File: src/rtl/sonic_vc_timing_adapter_rl_source.sv
// Ready-latency-0 to ready-latency-N Avalon-ST egress adapter with registered outputs and beat statistics.
// Optional upstream stall counter is built only when SONIC_VC_TA_STALL_CNT_EN is defined.
module sonic_vc_timing_adapter_rl_source #(
  parameter int DATA_WIDTH    = 133,
  parameter int READY_LATENCY = 2,
  parameter int CNT_WIDTH     = 32
) (
  input  logic                  clk,
  input  logic                  reset_n,
  input  logic                  in_valid,
  input  logic [DATA_WIDTH-1:0] in_data,
  output logic                  in_ready,
  input  logic                  out_ready,
  output logic                  out_valid,
  output logic [DATA_WIDTH-1:0] out_data,
  input  logic                  clear_stats,
  output logic [CNT_WIDTH-1:0]  beat_count,
  output logic [CNT_WIDTH-1:0]  stall_count
);

  localparam logic [CNT_WIDTH-1:0] CNT_ONE = CNT_WIDTH'(1);

  logic grant;
  logic take;

  if (READY_LATENCY < 1 || READY_LATENCY > 4) begin : g_bad_latency
    $error("sonic_vc_timing_adapter_rl_source: READY_LATENCY must be in 1..4");
  end

  // The grant seen now is the sink's ready from READY_LATENCY-1 cycles ago;
  // one more cycle is spent in the output register, giving the full latency.
  if (READY_LATENCY == 1) begin : g_rl1
    assign grant = out_ready;
  end else begin : g_rl_pipe
    logic [READY_LATENCY-2:0] rdy_pipe;

    always_ff @(posedge clk or negedge reset_n) begin
      if (!reset_n) begin
        rdy_pipe <= '0;
      end else begin
        rdy_pipe[0] <= out_ready;
        for (int k = 1; k < READY_LATENCY - 1; k++) begin
          rdy_pipe[k] <= rdy_pipe[k-1];
        end
      end
    end

    assign grant = rdy_pipe[READY_LATENCY-2];
  end

  assign in_ready = grant;
  assign take     = in_valid & grant;

  always_ff @(posedge clk or negedge reset_n) begin
    if (!reset_n) begin
      out_valid <= 1'b0;
      out_data  <= '0;
    end else begin
      out_valid <= take;
      if (take) begin
        out_data <= in_data;
      end
    end
  end

  always_ff @(posedge clk or negedge reset_n) begin
    if (!reset_n) begin
      beat_count <= '0;
    end else if (clear_stats) begin
      beat_count <= '0;
    end else if (out_valid) begin
      beat_count <= beat_count + CNT_ONE;
    end
  end

`ifdef SONIC_VC_TA_STALL_CNT_EN
  always_ff @(posedge clk or negedge reset_n) begin
    if (!reset_n) begin
      stall_count <= '0;
    end else if (clear_stats) begin
      stall_count <= '0;
    end else if (in_valid && !grant) begin
      stall_count <= stall_count + CNT_ONE;
    end
  end
`else
  assign stall_count = '0;
`endif

endmodule

File: config.mk
export PLATFORM = ihp-sg13g2
export DESIGN_NAME = sonic_vc_timing_adapter_rl_source
export DESIGN_NICKNAME = d
export VERILOG_FILES = /design/src/rtl/sonic_vc_timing_adapter_rl_source.sv
export SDC_FILE = /design/constraint.sdc
export NUM_CORES = 1
export LEC_CHECK = 0
export BUFFER_PORTS_ARGS = -buffer_cell sg13g2_buf_2
export CAP_MARGIN = 20
export CORE_ASPECT_RATIO = 1.25
export CORE_MARGIN = 22
export CORE_UTILIZATION = 50
export DETAILED_ROUTE_END_ITERATION = 16
export PLACE_DENSITY = 0.81
export SYNTH_ARGS = -nofsm -noshare
export SYNTH_HDL_FRONTEND = slang
export SYNTH_SLANG_ARGS = --single-unit
File: constraint.sdc
create_clock -name clk -period 2.8 [get_ports clk]
set_input_delay 0 -clock clk [delete_from_list [all_inputs] [get_ports clk]]
set_output_delay 0 -clock clk [all_outputs]
set_load 0.02 [all_outputs]
File: ihp-sg13g2_excerpts/config.mk
# Some lines of ihp-sg13g2/config.mk
# The design's config.mk overrides what is set with ?=.
export DONT_USE_CELLS += \
sg13g2_lgcp_1 \
sg13g2_sighold \
sg13g2_slgcp_1 \
sg13g2_dfrbp_2
export IO_PLACER_V ?= Metal2
export IO_PLACER_H ?= Metal3
export CORE_MARGIN ?= 17.5
export PLACE_DENSITY ?= 0.65
export MIN_ROUTING_LAYER    ?= Metal2
export MAX_ROUTING_LAYER    ?= Metal5
File: ihp-sg13g2_excerpts/tech.lef
# Some lines of ihp-sg13g2/lef/sg13g2_tech.lef
LAYER Metal2
  TYPE ROUTING ;
  DIRECTION VERTICAL ;
  PITCH 0.48 ;
  WIDTH 0.20 ;
END Metal2
LAYER Metal3
  TYPE ROUTING ;
  DIRECTION HORIZONTAL ;
  PITCH 0.42 ;
  WIDTH 0.20 ;
END Metal3
LAYER Metal4
  TYPE ROUTING ;
  DIRECTION VERTICAL ;
  PITCH 0.48 ;
  WIDTH 0.20 ;
END Metal4
LAYER Metal5
  TYPE ROUTING ;
  DIRECTION HORIZONTAL ;
  PITCH 0.42 ;
  WIDTH 0.20 ;
END Metal5
# Some lines of ihp-sg13g2/lef/sg13g2_stdcell.lef
SITE CoreSite
  CLASS CORE ;
  SIZE 0.48 BY 3.78 ;
END CoreSite
File: ihp-sg13g2_excerpts/setRC.tcl
# Some lines of ihp-sg13g2/setRC.tcl
# Resistance in kohm and capacitance in pF, per um of wire. Final timing uses extracted values instead.
set_layer_rc -layer Metal2 -resistance 2.53519E-03 -capacitance 1.69121E-04
set_layer_rc -layer Metal3 -resistance 1.54329E-03 -capacitance 1.82832E-04
set_layer_rc -layer Metal4 -resistance 6.31424E-04 -capacitance 1.66454E-04
set_layer_rc -layer Metal5 -resistance 6.84051E-04 -capacitance 8.57431E-05
set_wire_rc -signal -resistance 2.07259E-03 -capacitance 1.73072E-04
set_wire_rc -clock -resistance 2.48603E-03 -capacitance 1.44812E-04
File: ihp-sg13g2_excerpts/cells.lib
/* An excerpt, not the whole library; the values are those that the flow read. Cells: for some kinds
   of gate, the type with the most total area after synthesis of run 1. It also covers part of the
   worst setup path after layout of run 1. Delay tables are given for some arcs of that path. Of an
   arc's conditions, only those that set its delay on the path are kept. Other cells, attributes and
   tables are omitted. */
/* ihp-sg13g2/lib/sg13g2_stdcell_typ_1p20V_25C.lib */
library (sg13g2_stdcell_typ_1p20V_25C) {
  delay_model : table_lookup;
  capacitive_load_unit (1,pf);
  leakage_power_unit : "1pW";
  time_unit : "1ns";
  voltage_unit : "1V";
  input_threshold_pct_fall : 50;
  input_threshold_pct_rise : 50;
  nom_temperature : 25;
  nom_voltage : 1.2;
  output_threshold_pct_fall : 50;
  output_threshold_pct_rise : 50;
  slew_lower_threshold_pct_fall : 20;
  slew_lower_threshold_pct_rise : 20;
  slew_upper_threshold_pct_fall : 80;
  slew_upper_threshold_pct_rise : 80;
  operating_conditions (sg13g2_stdcell_typ_1p20V_25C) {
    process : 1;
    temperature : 25;
    voltage : 1.2;
  }
  lu_table_template (TIMING_DELAY_7x7ds1) {
    variable_1 : input_net_transition;
    variable_2 : total_output_net_capacitance;
  }
  cell (sg13g2_buf_1) {
    area : 7.2576;
    cell_leakage_power : 110.317;
    pin (X) {
      direction : "output";
      function : "A";
    }
    pin (A) {
      direction : "input";
      capacitance : 0.00226339;
    }
  }
  cell (sg13g2_dfrbpq_1) {
    area : 48.9888;
    cell_leakage_power : 510.516;
    pin (Q) {
      direction : "output";
      function : "IQ";
    }
    pin (CLK) {
      direction : "input";
      capacitance : 0.00276968;
    }
    pin (D) {
      direction : "input";
      capacitance : 0.00141962;
    }
    pin (RESET_B) {
      direction : "input";
      capacitance : 0.00508666;
    }
    ff (IQ,IQN) {
      clear : "RESET_B'";
      clocked_on : "CLK";
      next_state : "D";
    }
  }
  cell (sg13g2_mux2_1) {
    area : 18.144;
    cell_leakage_power : 246.339;
    pin (X) {
      direction : "output";
      function : "(!S*A0)+(S*A1)";
      timing () {
        related_pin : "S";
        timing_sense : negative_unate;
        timing_type : combinational;
        when : "(A0 * !A1)";
        cell_fall (TIMING_DELAY_7x7ds1) {
          index_1 ("0.0186, 0.0966, 0.174, 0.3294, 0.6408, 1.263, 2.5074");
          index_2 ("0.001, 0.0234, 0.039, 0.0648, 0.108, 0.18, 0.3");
          values ( \
            "0.138607, 0.204684, 0.240811, 0.299048, 0.395457, 0.555442, 0.821987", \
            "0.171992, 0.237997, 0.274246, 0.332492, 0.428918, 0.58914, 0.855724", \
            "0.193266, 0.259153, 0.295551, 0.353757, 0.450214, 0.610351, 0.876965", \
            "0.223782, 0.289763, 0.326061, 0.384371, 0.480781, 0.640974, 0.90745", \
            "0.268417, 0.334422, 0.370815, 0.429111, 0.525507, 0.685743, 0.952196", \
            "0.330238, 0.396961, 0.433315, 0.491585, 0.588106, 0.748273, 1.01484", \
            "0.412935, 0.481315, 0.517845, 0.576458, 0.672935, 0.833431, 1.0999" \
          );
        }
      }
    }
    pin (A0) {
      direction : "input";
      capacitance : 0.00278055;
    }
    pin (A1) {
      direction : "input";
      capacitance : 0.00288461;
    }
    pin (S) {
      direction : "input";
      capacitance : 0.00505031;
    }
  }
  cell (sg13g2_nor2_1) {
    area : 7.2576;
    cell_leakage_power : 82.9235;
    pin (Y) {
      direction : "output";
      function : "!(A+B)";
    }
    pin (A) {
      direction : "input";
      capacitance : 0.00304068;
    }
    pin (B) {
      direction : "input";
      capacitance : 0.00291906;
    }
  }
  cell (sg13g2_nor4_2) {
    area : 21.7728;
    pin (Y) {
      direction : "output";
      function : "!(A+B+C+D)";
      timing () {
        related_pin : "B";
        timing_sense : negative_unate;
        timing_type : combinational;
        cell_rise (TIMING_DELAY_7x7ds1) {
          index_1 ("0.0186, 0.0966, 0.174, 0.3294, 0.6408, 1.263, 2.5074");
          index_2 ("0.001, 0.0468, 0.078, 0.1296, 0.216, 0.36, 0.6");
          values ( \
            "0.106402, 0.381209, 0.565723, 0.870422, 1.38039, 2.23012, 3.64633", \
            "0.131772, 0.407908, 0.592791, 0.898184, 1.40872, 2.25888, 3.6756", \
            "0.148284, 0.429142, 0.614416, 0.91995, 1.43094, 2.28123, 3.69725", \
            "0.171035, 0.469407, 0.655678, 0.961455, 1.47611, 2.32276, 3.73989", \
            "0.198486, 0.541047, 0.735455, 1.04524, 1.55715, 2.40812, 3.82583", \
            "0.229612, 0.652975, 0.869757, 1.19948, 1.724, 2.5772, 3.99471", \
            "0.283305, 0.82364, 1.08197, 1.45514, 2.02385, 2.90841, 4.33699" \
          );
        }
      }
    }
    pin (A) {
      direction : "input";
      capacitance : 0.00575888;
    }
    pin (B) {
      direction : "input";
      capacitance : 0.00571716;
    }
    pin (C) {
      direction : "input";
      capacitance : 0.00567206;
    }
    pin (D) {
      direction : "input";
      capacitance : 0.00553397;
    }
  }
  cell (sg13g2_or4_1) {
    area : 14.5152;
    pin (X) {
      direction : "output";
      function : "(A+B+C+D)";
      timing () {
        related_pin : "A";
        timing_sense : positive_unate;
        timing_type : combinational;
        cell_fall (TIMING_DELAY_7x7ds1) {
          index_1 ("0.0186, 0.0966, 0.174, 0.3294, 0.6408, 1.263, 2.5074");
          index_2 ("0.001, 0.0234, 0.039, 0.0648, 0.108, 0.18, 0.3");
          values ( \
            "0.186325, 0.273292, 0.314355, 0.376627, 0.47518, 0.635858, 0.90263", \
            "0.21251, 0.299456, 0.341238, 0.403, 0.501472, 0.662333, 0.928837", \
            "0.231399, 0.318971, 0.360401, 0.422785, 0.520952, 0.681753, 0.948369", \
            "0.259576, 0.349301, 0.391453, 0.454151, 0.552887, 0.713769, 0.980452", \
            "0.297874, 0.392412, 0.436033, 0.500334, 0.599201, 0.760749, 1.0277", \
            "0.342544, 0.448359, 0.494647, 0.560988, 0.661532, 0.823234, 1.09098", \
            "0.390952, 0.517973, 0.570618, 0.642783, 0.748923, 0.912335, 1.18113" \
          );
        }
      }
    }
    pin (A) {
      direction : "input";
      capacitance : 0.00258785;
    }
    pin (B) {
      direction : "input";
      capacitance : 0.00249715;
    }
    pin (C) {
      direction : "input";
      capacitance : 0.00246439;
    }
    pin (D) {
      direction : "input";
      capacitance : 0.00238229;
    }
  }
}
[After elaboration in Yosys (flattened, before gate mapping)]
Cells that the tools add are included.
Storage, ports and cells
  register bits: 167
  input port bits: 138
  logic and storage cells: 9
  output and inout port bits: 199
Cells by class
  muxes and demuxes: 2
  reductions and logical operators: 1
  $add $sub $neg: 1
  bitwise logic cells: 1
Operators with widths (count)
  two-way mux 32 bit: 2
  adder 32 x 1 -> 32 bit (second input constant): 1
  nonzero test 2 bit: 1
  AND 1 bit: 1

[Logic depth before layout (Yosys ltp)]
Gate-level depths: netlist of run 1.
  word-level depth: 3
  mapped depth: 6
  gate-level depth less buffers: 4

[Worst setup path before layout of run 1]
Ideal clock, no wire load.
  kind: flip-flop to flip-flop
  from: register beat_count[9]
  to: register beat_count[24]
  path slack: 1.547 ns
  library setup time: 0.122 ns
  stages on the path, launching flop included: 7
  arrival time: 1.131 ns
  period minus slack after synthesis: 1.253 ns
  required time: 2.678 ns
  path buffers: 2
  cells stage by stage: dfrbpq_1 nand4_1 or4_1 buf_8 buf_16 nor3_2 mux2_1
Between the ends
  longest elaborated chain between the ends: 3
RTL lines
  start: declaration: RTL line 17  | output logic [CNT_WIDTH-1:0] beat_count,
  start signal: assignment: RTL line 72  | beat_count <= beat_count + CNT_ONE;
  adder 32 x 1 -> 32 bit: RTL line 72
  two-way mux 32 bit: RTL line 71  | end else if (out_valid) begin
  two-way mux 32 bit: RTL line 69  | end else if (clear_stats) begin
Every way passes these cells. The select of a mux whose other input is x is not followed.
A chain may end at the register's enable or synchronous reset.

[Worst setup path in the final report of run 1]
  from: register beat_count[9]
  to: register beat_count[31]
Same word-level chain as after synthesis.

[The excerpt's cells in the synthesized netlist of run 1]
Instances and area
  dfrbpq_1: count 167, area 8181.1 um^2
  mux2_1: count 145, area 2630.9 um^2
  buf_1: count 48, area 348.4 um^2
  nor2_1: count 26, area 188.7 um^2
  nor4_2: count 4, area 87.1 um^2
  or4_1: count 1, area 14.5 um^2
  other types (24): count 113, area 1233.8 um^2
  all cells: count 504, area 12684.5 um^2

[Cell delays on the worst setup path of the routed design of run 1]
Extracted parasitics: loads include the wires, and delays are computed at the effective capacitance, not at the whole load.
Launch
  kind: flip-flop to flip-flop
  clock arrival at the launching flip-flop: 0.3653 ns
Arc by arc
  dfrbpq_1: pins CLK->Q, edge in and out rise->rise, input wire delay 0.0000 ns, slew at the input 0.0242 ns, output load 0.0293 pF, arc delay 0.2404 ns
  nand4_1: pins A->Y, edge in and out rise->fall, input wire delay 0.0004 ns, slew at the input 0.1244 ns, output load 0.0181 pF, arc delay 0.2359 ns
  or4_1: pins A->X, edge in and out fall->fall, input wire delay 0.0003 ns, slew at the input 0.2319 ns, output load 0.0148 pF, arc delay 0.2961 ns
  buf_1: pins A->X, edge in and out fall->fall, input wire delay 0.0002 ns, slew at the input 0.0810 ns, output load 0.0511 pF, arc delay 0.1968 ns
  nor4_2: pins B->Y, edge in and out fall->rise, input wire delay 0.0007 ns, slew at the input 0.1626 ns, output load 0.0062 pF, arc delay 0.1776 ns
  mux2_1: pins S->X, edge in and out rise->fall, input wire delay 0.0000 ns, slew at the input 0.1624 ns, output load 0.0019 pF, arc delay 0.1929 ns
End of the path
  arrival time: 1.7066 ns
  required time: 3.0506 ns
  path slack: 1.3440 ns

==> flow_metrics.py, run 1 <==
metrics = {
    "critical_path": {
        "r2r-end": "beat_count[31]$_DFFE_PN0P_",
        "cp_slowest_cell": "or4_1",
        "reg2regPathDepth": 5,
        "path_delay_family": "simple AND/OR/NAND/NOR gates",
        "crit_arrival_ns": 1.71,
        "ff2ff_setup_slack_ns": 1.34,
        "crit_fanout": 8,
        "worstPathCellList": "nand4_1, or4_1, buf_1, nor4_2, mux2_1",
        "cp-end-kind": "flip-flop",
        "slowest_delay_ns": 0.30,
        "critical_path_class": "reg2reg",
        "cp-startpoint": "beat_count[9]$_DFFE_PN0P_",
        "worstReg2RegStart": "beat_count[9]$_DFFE_PN0P_",
        "start_kind": "flip-flop",
        "required_ns": 3.05,
        "worst-path-buf-inv": 1,
        "path_depth": 5,
        "crit_end": "beat_count[31]$_DFFE_PN0P_",
    },
    "power_and_ir_drop": {
        "p_per_area_nw_per_um2": 366.1,
        "switchingPower_mw": 1.391,
        "clkPwrFrac": 0.355,
        "switching_share": 0.1965,
        "p_int_mw": 5.688,
        "pwr-share-comb": 0.128,
        "seqPwrFrac": 0.517,
        "leakage_nw": 563.9,
        "max-vdd-ir-drop_mv": 4.388,
    },
    "synthesis": {
        "ys_ff_latch": 167,
        "yosysTopAreaCellShare": 0.6450,
        "netlist_area_sq_um": 12680,
        "synth_common_cells": "167 x dfrbpq_1, 145 x mux2_1, 48 x buf_1",
        "synth_area_leader_cell": "dfrbpq_1",
        "synth_area_leaders": "dfrbpq_1 64%, mux2_1 21%, buf_1 2.7%",
        "syn_avg_cell_area_sq_um": 25.17,
        "synthFlopType": "dfrbpq_1",
        "yosys_warnings": 1,
        "synth.most_common_cell": "dfrbpq_1",
        "syn-instance-count": 504,
        "ys_seq_area_frac": 0.6450,
        "yosysUniqueCellTypes": 30,
    },
    "cts": {
        "clkSinkCount": 167,
        "cts_root_buffer": "buf_8",
        "clkSlewWorstSetupHoldPaths_ns": 0.03,
        "clk_path_buf_depth": 3,
        "cts_tree": "done",
        "numCtsBuffers": 49,
        "h-tree-depth": 5,
        "clk_latency_ns": 0.37,
    },
    "min_path": {
        "hold_path.class": "in2async",
    },
    "finish": {
        "seqCellArea_sq_um": 8181,
        "area_growth_pct": 52.44,
        "filler_cell_count": 760,
        "multi_input_area_sq_um": 3930,
        "antenna_cells": 0,
        "final_nets": 1162,
        "drive_above_1_share": 0.3557,
    },
    "detailed_routing": {
        "drc": 0,
        "routed_via_density": 5.904,
        "via_count": 6075,
        "routed_wl_um": 38870,
        "dr.pass1.iters": 4,
        "dr.first_iter.drc_count": 439,
        "avgRoutedWirePerCell_um": 37.77,
        "drtAntennaViolNets": 0,
    },
    "timing": {
        "clock_skew_ns": 0.01157,
        "rsz0062_at_grt": "false",
        "hold_violations": 0,
        "finalCritPeriodShare": 0.5200,
        "maxSlewHeadroom": 0.8215,
        "setup_viol": 0,
        "worst_pin_slew_ns": 0.4476,
        "tns_ns": 0,
        "hold_ws_ns": 0.02154,
        "slew_violations": 0,
        "max_freq_ghz": 0.6868,
        "fin_crit_ns": 1.456,
        "drv_fanout": 1,
    },
    "global_route": {
        "grt_pass1_wl_um": 55250,
        "grt_pass1_vias": 6418,
        "track_usage": 0.1241,
        "grt_max_degree": 17,
        "grt-ovfl-total": 0,
        "antenna_found_initial": 0,
    },
    "flow_run": {
        "maxCapViolations": 0,
    },
    "status": {
        "status": "complete, but fails checks",
        "violations": "fanout limit",
    },
    "floorplan": {
        "coreArea_sq_um": 24700,
        "fp.dieH_um": 222.1,
        "n_tap_cell": 0,
        "die_w_um": 186.5,
        "start_util": 0.5134,
        "io_pins": 337,
        "rows": 46,
        "die-area_sq_um": 41410,
    },
    "placed_design": {
        "io_buffers": 304,
        "dp.final_hpwl_um": 25680,
        "routabilityCongestion": 0.6466,
    },
}
final cells by class:
type,instances,share of cell area
Sequential cell,167,0.4231
Timing Repair Buffer,498,0.2799
Multi-Input combinational cell,269,0.2032
Clock buffer,49,0.07779
Tie cell,32,0.01201
Clock inverter,7,0.001971
Inverter,7,0.001971
cells by family after synthesis:
logic type | count (synthesis) | synth area share
DFF | 167 | 0.6450
muxes | 145 | 0.2074
and+or+nand+nor | 95 | 0.07696
buffers and inverters | 67 | 0.04463
AOI/OAI and AO/OA | 18 | 0.01287
xor gates and xnor gates | 11 | 0.01259
other | 1 | 0.0005722
placed cells by master, fill, tap and decap left out, drive strengths merged:
cell type	synthesis	routed
a21oi	9	9
and2	4	4
and3	3	3
and4	4	4
buf	60	410
dfrbpq	167	167
dlygate4sd3	0	137
inv	7	14
mux2	145	145
nand2	8	8
nand3	10	10
nand3b	1	1
nand4	8	8
nor2	26	26
nor2b	10	10
nor3	7	7
nor4	4	4
o21ai	9	9
or3	8	8
or4	2	2
tielo	1	32
xnor2	5	5
xor2	6	6
sequential cells by signal (all words and copies together) (netlist names):
register / cells
out_valid: 1
in_ready: 1
beat_count: 32
out_data: 133
worst min path at each step:
stage                                    end  depth (start not counted)
floorplan                 in_ready$_DFF_PN0_                          0
global placement          in_ready$_DFF_PN0_                          1
detailed placement        in_ready$_DFF_PN0_                          1
CTS                 out_data[16]$_DFFE_PN0P_                          2
global route        out_data[22]$_DFFE_PN0P_                          2
finish              out_data[22]$_DFFE_PN0P_                          2
routing by layer:
layer,wire length (um),global-route usage,up-vias
Metal1,-,-,2879
Metal2,20180,0.3170,2996
Metal3,17270,0.1893,198
Metal4,1391,0.005037,2
Metal5,25,0,-
worst reg2reg max path: stages, from the launching register on:
cell and delay (ns):
dfrbpq_1 0.24, nand4_1 0.24, or4_1 0.30, buf_1 0.20, nor4_2 0.18, mux2_1 0.19
stage by stage:
step	power [mW]	utilization	std cells	setup slack (ns)	instance area, sq um
after floorplan	4.011	-	535	1.547	12910
after global placement	4.384	0.6297	836	1.410	15560
after detailed placement	4.406	0.6297	836	1.345	15560
after CTS	7.014	0.7827	1029	1.343	19340
after global routing	7.255	0.7827	1029	1.257	19340
final	7.079	0.7827	1029	1.344	19340
power groups by stage:
stage,clock (mW),sequential [mW],combinational (mW)
2_1_floorplan,0,3.79,0.220
3_3_place_gp,0,3.65,0.731
3_5_place_dp,0,3.65,0.752
4_1_cts,2.50,3.64,0.875
5_1_grt,2.63,3.67,0.952
6_report,2.51,3.66,0.910
what timing repair did:
action                                 CTS  global route
setup buffers                            0             0
endpoints found under the hold margin  137             0
hold buffers                           137             0
resized for setup                        0             0
(Power assumes the default switching activity.)
==> inputs of run 2 (changes only) <==
--- a/config.mk
+++ b/config.mk
@@ -9,9 +9,9 @@
 export CAP_MARGIN = 20
 export CORE_ASPECT_RATIO = 1.25
 export CORE_MARGIN = 22
-export CORE_UTILIZATION = 50
+export CORE_UTILIZATION = 44
 export DETAILED_ROUTE_END_ITERATION = 16
-export PLACE_DENSITY = 0.81
+export PLACE_DENSITY = 0.75
 export SYNTH_ARGS = -nofsm -noshare
 export SYNTH_HDL_FRONTEND = slang
 export SYNTH_SLANG_ARGS = --single-unit
==> constraint.sdc (replaced) <==
create_clock -name clk -period 1.2 [get_ports clk]
set_input_delay 0 -clock clk [delete_from_list [all_inputs] [get_ports clk]]
set_output_delay 0 -clock clk [all_outputs]
set_load 0.02 [all_outputs]
==> run 2 against run 1 <==
Compared with the run above:
- the flow still finishes with violations (fanout limit)
- largest power group unchanged
- final cell count is 5.2% higher
- global-route usage is 1.9 points lower
- critical path depth stayed put
- via count is 2.2% lower
- setup slack worse by 1.3 ns
- die area is 11% higher
- first-iteration DRC count is 29% lower
- critical endpoint is now beat_count[15]$_DFFE_PN0P_
- clock skew is 0.0063 ns lower
==> flow_metrics.py, run 2 (synthesis results as in run 1) <==
metrics = {
    "finish": {
        "multi_input_area_sq_um": 3937,
        "final_nets": 1214,
        "final_util": 0.6938,
        "regMostFlops": "out_data",
        "area_growth_pct": 56.80,
        "layout_commonest_cell": "buf_2",
        "final_cell_mix": "329 x buf_2, 163 x dfrbpq_1, 145 x mux2_1",
        "seqCellArea_sq_um": 8188,
        "top_regs": "out_data x133, beat_count x32",
        "largest_register_ffs": 133,
        "filler_cell_count": 1115,
        "drive_above_1_share": 0.3752,
    },
    "placed_design": {
        "dp.final_hpwl_um": 24780,
        "routabilityCongestion": 0.6221,
        "io_buffers": 304,
    },
    "critical_path": {
        "crit_fanout": 7,
        "worstPathCellList": "buf_2, nand4_1, or4_2, or3_1, a21oi_1",
        "cp_slowest_cell": "or4_2",
        "cp-end-kind": "flip-flop",
        "required_ns": 1.43,
        "crit_arrival_ns": 1.40,
        "slowest_delay_ns": 0.34,
        "critical_path_class": "reg2reg",
        "start_kind": "flip-flop",
        "ff2ff_setup_slack_ns": 0.03,
    },
    "cts": {
        "cts_tree": "done",
        "clk_latency_ns": 0.37,
        "clkSinkCount": 167,
        "clkSlewWorstSetupHoldPaths_ns": 0.03,
        "numCtsBuffers": 49,
        "clk_path_buf_depth": 3,
        "cts_root_buffer": "buf_8",
        "h-tree-depth": 5,
    },
    "timing": {
        "tns_ns": 0,
        "hold_violations": 0,
        "rsz0062_at_grt": "true",
        "slew_violations": 0,
        "worst_pin_slew_ns": 0.2505,
        "setup_viol": 0,
        "max_freq_ghz": 0.8525,
        "clock_skew_ns": 0.005282,
        "maxSlewHeadroom": 0.9001,
        "drv_fanout": 1,
        "fin_crit_ns": 1.173,
        "finalCritPeriodShare": 0.9775,
    },
    "detailed_routing": {
        "routed_via_density": 5.487,
        "drtAntennaViolNets": 0,
        "avgRoutedWirePerCell_um": 33.76,
        "dr.pass1.iters": 4,
        "drc": 0,
        "via_count": 5942,
        "routed_wl_um": 36560,
        "dr.first_iter.drc_count": 310,
    },
    "floorplan": {
        "coreArea_sq_um": 28670,
        "fp.dieH_um": 233.8,
        "die_w_um": 195.9,
        "start_util": 0.4425,
        "die-area_sq_um": 45800,
        "rows": 50,
        "io_pins": 337,
        "n_tap_cell": 0,
    },
    "status": {
        "status": "complete, but fails checks",
        "violations": "fanout limit",
    },
    "global_route": {
        "grt-ovfl-total": 0,
        "antenna_found_initial": 1,
        "track_usage": 0.1052,
        "grt_pass1_vias": 6416,
        "busiest_layer": "Metal2",
        "metal2_usage": 0.2756,
        "grt_util_metal4": 0.005086,
        "use_metal3": 0.1552,
        "grt_max_degree": 17,
        "grt_pass1_wl_um": 52700,
    },
    "power_and_ir_drop": {
        "leakage_nw": 771.8,
        "switching_share": 0.1894,
        "clkPwrFrac": 0.354,
        "seqPwrFrac": 0.516,
        "p_per_area_nw_per_um2": 825.4,
        "max-vdd-ir-drop_mv": 19.12,
        "switchingPower_mw": 3.109,
        "p_int_mw": 13.31,
        "pwr-share-comb": 0.129,
    },
    "flow_run": {
        "maxCapViolations": 0,
    },
    "min_path": {
        "hold_path.class": "in2async",
    },
}
run 2: changes by cell type in the layout (fill, tap and decap cells not counted):
cell / delta
and3_2: +1
dlygate4sd3_1: -2
buf_1: +21
nor3_2: +1
buf_2: +23
buf_4: +6
buf_8: +5
and3_1: -1
dfrbpq_1: -4
antennanp: +1
dfrbpq_2: +4
nor3_1: -1
run 2: worst max-delay path, delay by kind of cell, from the launching register on:
kind                   cells  cell delay [ns]
AOI/OAI and AO/OA          1             0.11
buffers and inverters      1             0.11
DFF                        1             0.19
and+or+nand+nor            3             0.64
run 2: area by class of cell:
type	instances	area share
sequential	167	0.4117
timing repair buffer	550	0.2986
multi-input combinational	269	0.1980
clock buffer	50	0.07599
tie	32	0.01168
clock inverter	7	0.001916
inverter	7	0.001916
antenna	1	0.0002737
run 2: path summary, 6_finish.rpt:
kind,start,to,cells after the start
max,beat_count[13]$_DFFE_PN0P_,beat_count[15]$_DFFE_PN0P_,5
min,reset_n,out_data[45]$_DFFE_PN0P_,2
max reg2reg,beat_count[13]$_DFFE_PN0P_,beat_count[15]$_DFFE_PN0P_,5
min reg2reg,out_data[97]$_DFFE_PN0P_,out_data[97]$_DFFE_PN0P_,1
max in group asynchronous,reset_n,beat_count[9]$_DFFE_PN0P_,4
min in group clk,in_valid,out_data[120]$_DFFE_PN0P_,4
run 2: stage by stage:
stage / setup slack, ns / cell area (sq um) / hold WS (ns) / cells / power [mW]
floorplan: 0.03046 / 12920 / 0.03223 / 535 / 9.360
global placement: 0.04759 / 16040 / 0.09219 / 884 / 10.26
detailed placement: -0.004267 / 16070 / 0.09249 / 888 / 10.29
CTS: 0.01067 / 19830 / 0.009924 / 1080 / 16.36
global route: -0.02272 / 19890 / 0.03037 / 1083 / 16.87
finish: 0.02695 / 19890 / 0.007993 / 1083 / 16.42
run 2: metal layers:
metal	vias to the layer above	wire length, um
Metal1	2993	-
Metal3	115	15320
Metal2	2834	20280
Metal5	-	0
Metal4	0	962
run 2: repair_timing:
item | in CTS | in global routing
setup buffers | 0 | 2
pin swaps | 0 | 6
gates resized for setup | 1 | 13
setup endpoints to repair | 17 | 35
endpoints found under the hold margin | 147 | 0
hold buffers | 135 | 0
run 2: power groups by stage:
stage / sequential (mW) / combinational (mW) / clock [mW]
after floorplan: 8.85 / 0.514 / 0
after detailed placement: 8.50 / 1.80 / 0
after global routing: 8.52 / 2.24 / 6.11
after CTS: 8.46 / 2.07 / 5.83
after global placement: 8.49 / 1.77 / 0
final: 8.48 / 2.12 / 5.82
